--- config.mk ---
export PLATFORM = ihp-sg13g2
export DESIGN_NAME = faccel_host
export DESIGN_NICKNAME = d
export VERILOG_FILES = /design/src/rtl/faccel_host.sv
export SDC_FILE = /design/constraint.sdc
export NUM_CORES = 1
export LEC_CHECK = 0
export ABC_AREA = 1
export CAP_MARGIN = 20
export CORE_ASPECT_RATIO = 0.7
export CORE_MARGIN = 35
export CORE_UTILIZATION = 40
export DETAILED_ROUTE_END_ITERATION = 10
export DONT_BUFFER_PORTS = 1
export SLEW_MARGIN = 15
export SYNTH_ARGS = -nofsm -noshare
export SYNTH_HDL_FRONTEND = slang
export SYNTH_SLANG_ARGS = --single-unit
--- constraint.sdc ---
create_clock -name Clk -period 1.55 [get_ports Clk]
set_input_delay 0.2325 -clock Clk [delete_from_list [all_inputs] [get_ports Clk]]
set_output_delay 0.2325 -clock Clk [all_outputs]
set_load 0.005 [all_outputs]
--- src/rtl/faccel_host.sv ---
// Host-side sequencer for the factorial accelerator register bus: takes one
// request, runs write N / start / poll / read F / stop, and returns n! or an error.
module faccel_host #(
  parameter int unsigned POLL_MAX = 64,
  parameter int unsigned N_MAX    = 12
) (
  input  logic        Clk,
  input  logic        Rst,
  input  logic        req_valid,
  input  logic [3:0]  req_n,
  output logic        req_ready,
  output logic        resp_valid,
  output logic [31:0] resp_data,
  output logic        resp_err,
  input  logic        resp_ready,
  output logic        busy,
  output logic        wel,
  output logic [1:0]  a,
  output logic [3:0]  d,
  input  logic [31:0] rdata
);

  localparam int CW = $clog2(POLL_MAX + 1);

  typedef enum logic [2:0] {
    S_IDLE, S_WR_N, S_WR_G, S_POLL, S_RD_F, S_CLR_G, S_RESP
  } state_t;

  state_t      r_state, w_state_nxt;
  logic [3:0]  r_n, w_n_nxt;
  logic [CW-1:0] r_cnt, w_cnt_nxt;
  logic [31:0] r_data, w_data_nxt;
  logic        r_err, w_err_nxt;
  logic        r_wel, w_wel_nxt;
  logic [1:0]  r_a, w_a_nxt;
  logic [3:0]  r_d, w_d_nxt;
  logic        r_req_ready, r_resp_valid, r_busy;

  // NOTE: every signal gets a default before the case so no path can leave
  // it unassigned; otherwise synthesis infers a latch to hold the old value.
  always_comb begin
    w_state_nxt = r_state;
    w_n_nxt     = r_n;
    w_cnt_nxt   = r_cnt;
    w_data_nxt  = r_data;
    w_err_nxt   = r_err;

    unique case (r_state)
      S_IDLE: begin
        if (req_valid) begin
          w_n_nxt    = req_n;
          w_data_nxt = '0;
          if (32'(req_n) > N_MAX) begin
            w_err_nxt   = 1'b1;
            w_state_nxt = S_RESP;
          end else begin
            w_err_nxt   = 1'b0;
            w_state_nxt = S_WR_N;
          end
        end
      end
      S_WR_N: w_state_nxt = S_WR_G;
      S_WR_G: begin
        w_cnt_nxt   = '0;
        w_state_nxt = S_POLL;
      end
      S_POLL: begin
        // Only S[0] (done) is architecturally defined; upper S bits are ignored.
        if (rdata[0]) begin
          w_state_nxt = S_RD_F;
        end else if (r_cnt == CW'(POLL_MAX - 1)) begin
          w_err_nxt   = 1'b1;
          w_data_nxt  = '0;
          w_state_nxt = S_CLR_G;
        end else begin
          w_cnt_nxt = r_cnt + CW'(1);
        end
      end
      S_RD_F: begin
        w_data_nxt  = rdata;
        w_state_nxt = S_CLR_G;
      end
      S_CLR_G: w_state_nxt = S_RESP;
      S_RESP: begin
        if (resp_ready) w_state_nxt = S_IDLE;
      end
      default: w_state_nxt = S_IDLE;
    endcase

    // Bus outputs are decoded from the next state so they are registered
    // and line up with the state they belong to.
    w_wel_nxt = 1'b0;
    w_a_nxt   = 2'd0;
    w_d_nxt   = 4'd0;
    unique case (w_state_nxt)
      S_WR_N:  begin w_wel_nxt = 1'b1; w_a_nxt = 2'd0; w_d_nxt = w_n_nxt; end
      S_WR_G:  begin w_wel_nxt = 1'b1; w_a_nxt = 2'd1; w_d_nxt = 4'd1;    end
      S_POLL:  w_a_nxt = 2'd2;
      S_RD_F:  w_a_nxt = 2'd3;
      S_CLR_G: begin w_wel_nxt = 1'b1; w_a_nxt = 2'd1; w_d_nxt = 4'd0;    end
      default: ;
    endcase
  end

  // NOTE: sequential state uses non-blocking assignments so every register
  // samples the pre-edge values, independent of statement order.
  always_ff @(posedge Clk or negedge Rst) begin
    if (!Rst) begin
      r_state      <= S_IDLE;
      r_n          <= '0;
      r_cnt        <= '0;
      r_data       <= '0;
      r_err        <= 1'b0;
      r_wel        <= 1'b0;
      r_a          <= 2'd0;
      r_d          <= 4'd0;
      r_req_ready  <= 1'b1;
      r_resp_valid <= 1'b0;
      r_busy       <= 1'b0;
    end else begin
      r_state      <= w_state_nxt;
      r_n          <= w_n_nxt;
      r_cnt        <= w_cnt_nxt;
      r_data       <= w_data_nxt;
      r_err        <= w_err_nxt;
      r_wel        <= w_wel_nxt;
      r_a          <= w_a_nxt;
      r_d          <= w_d_nxt;
      r_req_ready  <= (w_state_nxt == S_IDLE);
      r_resp_valid <= (w_state_nxt == S_RESP);
      r_busy       <= (w_state_nxt != S_IDLE);
    end
  end

  assign req_ready  = r_req_ready;
  assign resp_valid = r_resp_valid;
  assign resp_data  = r_data;
  assign resp_err   = r_err;
  assign busy       = r_busy;
  assign wel        = r_wel;
  assign a          = r_a;
  assign d          = r_d;

endmodule

==> results of run 1 <==
worst min-delay path by stage:
stage | end | slack (ns) | depth (start not counted)
6_report | d[1]$_DFF_PN0_ | 0.08 | 1
5_1_grt | d[1]$_DFF_PN0_ | 0.06 | 1
4_1_cts | d[1]$_DFF_PN0_ | 0.07 | 1
3_5_place_dp | r_cnt[3]$_DFFE_PN0P_ | 0.30 | 2
3_3_place_gp | r_cnt[3]$_DFFE_PN0P_ | 0.29 | 2
2_1_floorplan | resp_data[19]$_DFFE_PN0P_ | 0.27 | 2
power groups by stage:
stage                     Sequential [W]  Combinational, W  Clock, W
after global placement           0.00306           0.00104         0
final                            0.00299           0.00105  0.000520
after floorplan                  0.00287          0.000922         0
after CTS                        0.00303           0.00107  0.000537
after global routing             0.00306           0.00120  0.000572
after detailed placement         0.00306           0.00106         0
cells by family (layout without fill, tap and decap cells):
kind of cell,Yosys count,after routing,synth area share
AOI/OAI and AO/OA,6,6,0.0129
DFF,53,53,0.577
buffers and inverters,26,45,0.0553
and+or+nand+nor,177,177,0.355
Yosys cell counts:
cell | instances | area, um^2
buf_2 | 1 | 9.07
a21oi_1 | 3 | 27.2
buf_8 | 5 | 118
inv_4 | 2 | 21.8
nand2_2 | 65 | 708
buf_1 | 1 | 7.26
nand2b_1 | 3 | 27.2
nor2b_1 | 5 | 45.4
nor2_1 | 15 | 109
nor3_2 | 1 | 16.3
dfrbpq_1 | 53 | 2600
a21o_1 | 1 | 12.7
nand2_1 | 63 | 457
inv_1 | 17 | 92.5
nand4_1 | 2 | 21.8
nor3_1 | 9 | 81.6
o21ai_1 | 2 | 18.1
nand3_1 | 13 | 118
nor2_2 | 1 | 10.9
metal layers:
layer   share of wire  track usage  wire, um
Metal4         0.0065            0        63
Metal5              0            0         0
Metal2           0.44       0.0796      4280
Metal3           0.55       0.0824      5290
state kept, by name (all words and copies together) (netlist names):
| name | cells |
|---|---|
| d | 4 |
| a | 2 |
| resp_data | 32 |
| busy | 1 |
| resp_valid | 1 |
| r_cnt | 7 |
| resp_err | 1 |
| req_ready | 1 |
| wel | 1 |
| r_state | 3 |
layout make-up:
cell class / instances / area, um^2
Timing Repair Buffer: 14 / 103
Clock buffer: 9 / 131
Inverter: 19 / 114
Sequential cell: 53 / 2600
Fill cell: 637 / 5880
Clock inverter: 3 / 16.3
Multi-Input combinational cell: 183 / 1650
per-stage QoR:
stage	hold WS, ns	util	std cells
after floorplan	0.273	-	262
after global placement	0.292	0.426	269
after detailed placement	0.300	0.426	269
after CTS	0.0701	0.440	281
after global routing	0.0619	0.440	281
final	0.0837	0.440	281
critical path, stage by stage (launching register included):
cell	delay [ns]
dfrbpq_1	0.23
nand3_1	0.24
inv_4	0.06
nand4_1	0.23
nand2_2	0.07
nand2_2	0.12
buf_1	0.19
nand2_1	0.06
nand2_1	0.05
==> out/metrics.csv, run 1 <==
stage,metric,value,unit
synthesis,ys_seq_elements,53,
finish,nNetsFinal,320,
power,seq_power_share,0.656,
setup_path,crit_start,r_state[1]$_DFF_PN0_,
route,vias_per_cell,5.99,
clocking,htreeDepth,3,
finish,final_area,4610,um^2
clocking,clk_path_buf_depth,2,
global_routing,grt_overflow,0,
die,die_y,159,um
setup_path,r2r_slack,0.19,ns
timing,setup_viol,0,
die,initial_core_util,0.428,
timing,tightest_slew,0.273,ns
finish,drive_gt1_frac,0.281,
clocking,path_clk_slew,0.05,ns
power,peakVddDrop,11.4,mV
setup_path,worstPathMaxFanout,8,
hold_path,worstHoldStart,req_n[1],
place,gp_congestion,0.543,
setup_path,endpoint,resp_data[20]$_DFFE_PN0P_,
timing,worst_slack,0.193,ns
synthesis,synth_warnings,1,
route,wl_per_cell,34.3,um
clocking,clock_latency,0.24,ns
route,drtIter0Drc,41,
power,power_switching,0.00130,W
route,drc_errors,0,
timing,fanout_violations,0,
route,num_vias,1684,
power,combPwrFrac,0.230,
power,pwr_density_cell,988,nW/um^2
setup_path,cp-end-kind,flip-flop,
timing,hold_viol,0,
synthesis,postSynthCellCount,262,
timing,period_needed,1.36,ns
power,power,0.00456,W
synthesis,ys_types,19,
power,switching_share,0.286,
synthesis,syn_avg_cell_area,17.2,um^2
synthesis,yosysSeqAreaShare,0.577,
hold_path,hold_class,in2reg,
timing,setup_tns,0,ns
timing,final_max_slew_viol_count,0,
die,pin_count,83,
setup_path,criticalPathCategory,reg2reg,
clocking,clock-sinks,53,
finish,layout_commonest_cell,nand2_2,
global_routing,grt_pass1_vias,1755,
global_routing,grt_max_degree,54,
setup_path,reg2reg_depth,8,
power,internal_power,0.00326,W
die,die_area,31200,um^2
place,place_hpwl,7.87,mm
place,io_buffer_count,0,
timing,fin_crit_sh,0.875,
place,post-place-ws,0.188,ns
clocking,hold_buffers,0,
place,post_dp_cell_area,4470,um^2
die,n_tap_cell,0,
synthesis,synthesis.nets,302,
finish,final_cell_mix,"nand2_2, nand2_1, dfrbpq_1",
setup_path,reg2reg_to,resp_data[20]$_DFFE_PN0P_,
clocking,post-cts-setup-buffers,0,
route,ant_nets,0,
global_routing,grt_pass1_wl,13.8,mm
clocking,cts_tree,done,
clocking,post_cts_resized,0,
setup_path,arrival,1.48,ns
run_status,status,completed,
power,clkPwrFrac,0.114,
clocking,cts_buffers,9,
setup_path,r2r-start,r_state[1]$_DFF_PN0_,
die,die_w,197,um
synthesis,syn_area,4500,um^2
die,core_area,10500,um^2
global_routing,grt_use_total,0.0407,
job,maxCapViolCount,0,
power,p_leak,388,nW
timing,max_freq,737,MHz
timing,rsz0062_at_grt,no,
global_routing,antenna_found_initial,0,
finish,antenna_cells,0,
route,first_pass_iters,4,
setup_path,worstSetupStartpointType,flip-flop,
finish,synthToLayoutAreaGrowth,2.58,%
route,wl,9.64,mm
clocking,cts-root-buf,buf_4,
setup_path,required,1.67,ns
die,row_count,22,
timing,relSlewSlack,0.891,
timing,skew,0.00740,ns
Power figures use the tool's default switching activity.
==> run 2: changes to the inputs <==
CORE_UTILIZATION = 55   (was 40)
PLACE_DENSITY = 0.74   (was default)
==> run 2 against run 1 <==
- total power is 0.49% lower
- first-iteration DRC count is 68% higher
- via count is 1.9% lower
- sequential share of layout area is 0.33 points lower
- maximum frequency is 4.5% higher
- non-clock buffer count is 4 higher
- sequential power hardly changed
- final area is 0.59% higher
- clock skew is 0.0027 ns lower
- global-route usage is 0.72 points higher
- worst setup slack better by 0.058 ns
- largest power group unchanged
==> out/metrics.csv, run 2 (synthesis gave the netlist of run 1 again) <==
stage,metric,value,unit,change
die,core_area,7760,um^2,was 10500 um^2
clocking,clk_path_buf_depth,2,,unchanged
run_status,status,completed,,unchanged
setup_path,r2r_slack,0.25,ns,was 0.19 ns
timing,fin_crit_sh,0.838,,was 0.875
global_routing,grt_overflow,0,,unchanged
setup_path,required,1.68,ns,was 1.67 ns
clocking,clock_latency,0.24,ns,about the same
timing,final_max_slew_viol_count,0,,unchanged
global_routing,grt_use_total,0.0479,,was 0.0407
place,post_dp_cell_area,4490,um^2,was 4470 um^2
finish,synthToLayoutAreaGrowth,3.19,%,was 2.58%
timing,setup_viol,0,,unchanged
timing,rsz0062_at_grt,no,,unchanged
timing,worst_slack,0.251,ns,was 0.193 ns
setup_path,worstPathMaxFanout,8,,unchanged
route,vias_per_cell,5.80,,was 5.99
finish,nNetsFinal,324,,was 320
clocking,path_clk_slew,0.05,ns,about the same
setup_path,arrival,1.42,ns,was 1.48 ns
die,initial_core_util,0.580,,was 0.428
timing,fanout_violations,0,,unchanged
place,place_hpwl,7.49,mm,was 7.87 mm
die,die_w,178,um,was 197 um
die,die_y,146,um,was 159 um
route,wl_per_cell,32.1,um,was 34.3 um
finish,antenna_cells,0,,unchanged
global_routing,grt_max_degree,54,,unchanged
power,power,0.00454,W,was 0.00456 W
route,drtIter0Drc,69,,was 41
timing,skew,0.00469,ns,was 0.00740 ns
clocking,hold_buffers,0,,unchanged
setup_path,reg2reg_depth,9,,was 8
die,n_tap_cell,0,,unchanged
global_routing,grt_pass1_wl,13.3,mm,was 13.8 mm
setup_path,cp-end-kind,flip-flop,,unchanged
power,peakVddDrop,16.7,mV,was 11.4 mV
clocking,cts_tree,done,,unchanged
place,post-place-ws,0.251,ns,was 0.188 ns
clocking,post_cts_resized,0,,unchanged
finish,drive_gt1_frac,0.274,,was 0.281
finish,largest_reg_flops,32,,unchanged
route,drc_errors,0,,unchanged
route,first_pass_iters,4,,unchanged
setup_path,worstSetupStartpointType,flip-flop,,unchanged
clocking,htreeDepth,3,,unchanged
setup_path,r2r-start,r_state[2]$_DFF_PN0_,,was r_state[1]$_DFF_PN0_
finish,final_area,4640,um^2,was 4610 um^2
setup_path,endpoint,resp_data[10]$_DFFE_PN0P_,,was resp_data[20]$_DFFE_PN0P_
clocking,cts-root-buf,buf_4,,unchanged
hold_path,hold_class,in2reg,,unchanged
setup_path,crit_start,r_state[2]$_DFF_PN0_,,was r_state[1]$_DFF_PN0_
power,pwr_density_cell,978,nW/um^2,was 988 nW/um^2
die,die_area,25900,um^2,was 31200 um^2
finish,final_cell_mix,"nand2_2, nand2_1, dfrbpq_1",,unchanged
timing,hold_viol,0,,unchanged
clocking,clock-sinks,53,,unchanged
setup_path,criticalPathCategory,reg2reg,,unchanged
die,pin_count,83,,unchanged
timing,setup_tns,0,ns,unchanged
timing,period_needed,1.30,ns,was 1.36 ns
place,io_buffer_count,0,,unchanged
timing,tightest_slew,0.234,ns,was 0.273 ns
global_routing,grt_pass1_vias,1811,,was 1755
finish,layout_commonest_cell,nand2_2,,unchanged
clocking,post-cts-setup-buffers,0,,unchanged
finish,multi_input_area,1650,um^2,unchanged
finish,register_area,2600,um^2,unchanged
die,row_count,19,,was 22
route,ant_nets,0,,unchanged
clocking,cts_buffers,9,,unchanged
place,gp_congestion,0.553,,was 0.543
route,wl,9.16,mm,was 9.64 mm
timing,max_freq,770,MHz,was 737 MHz
power,p_leak,218,nW,was 388 nW
timing,relSlewSlack,0.907,,was 0.891
global_routing,antenna_found_initial,0,,unchanged
finish,fillers,410,,was 637
job,maxCapViolCount,0,,unchanged
route,num_vias,1652,,was 1684
setup_path,reg2reg_to,resp_data[10]$_DFFE_PN0P_,,was resp_data[20]$_DFFE_PN0P_
-- run 2: cell types whose count changed in the layout (fill, tap and decap cells not counted), sizes merged --
cell  previous run  this run
buf             23        27
-- run 2: final cells by class --
| cell class | count | area share |
|---|---|---|
| flip-flops and latches | 53 | 0.559 |
| multi-input cells | 183 | 0.356 |
| clock buffers | 9 | 0.0281 |
| repair buffers | 18 | 0.0281 |
| inverters | 19 | 0.0246 |
| clock inverters | 3 | 0.00352 |
-- run 2: worst min path at each step --
stage,startpoint,endpoint,cells past startpoint
global placement,r_cnt[3]$_DFFE_PN0P_,r_cnt[3]$_DFFE_PN0P_,2
floorplan,resp_data[19]$_DFFE_PN0P_,resp_data[19]$_DFFE_PN0P_,2
CTS,req_n[1],d[1]$_DFF_PN0_,1
finish,req_n[1],d[1]$_DFF_PN0_,1
detailed placement,r_cnt[3]$_DFFE_PN0P_,r_cnt[3]$_DFFE_PN0P_,2
global route,req_n[1],d[1]$_DFF_PN0_,1
-- run 2: where the power goes --
| group | total [W] | switching [W] | internal, W |
|---|---|---|---|
| clock network | 0.000507 | 0.000287 | 0.000220 |
| logic | 0.00105 | 0.000655 | 0.000390 |
| registers | 0.00298 | 0.000337 | 0.00265 |
| total | 0.00454 | 0.00128 | 0.00326 |
-- run 2: worst max-delay path: stages (launching register included) --
cell and delay [ns]:
dfrbpq_1 0.22, inv_4 0.04, nand3_1 0.20, inv_4 0.06, nand4_1 0.17, nand2_2 0.06
nand2_2 0.11, buf_1 0.22, nand2_2 0.07, nand2_2 0.04
-- run 2: metal layers --
metal	routed length (um)	global-route usage
Metal2	4430	0.102
Metal3	4710	0.0906
Metal4	12	0
Metal5	0	0
-- run 2: metrics by stage --
| step | utilization | hold WS [ns] | cells |
|---|---|---|---|
| 3_5_place_dp | 0.579 | 0.301 | 273 |
| 5_1_grt | 0.598 | 0.0553 | 285 |
| 6_report | 0.598 | 0.0794 | 285 |
| 2_1_floorplan | - | 0.273 | 262 |
| 3_3_place_gp | 0.579 | 0.293 | 273 |
| 4_1_cts | 0.598 | 0.0762 | 285 |
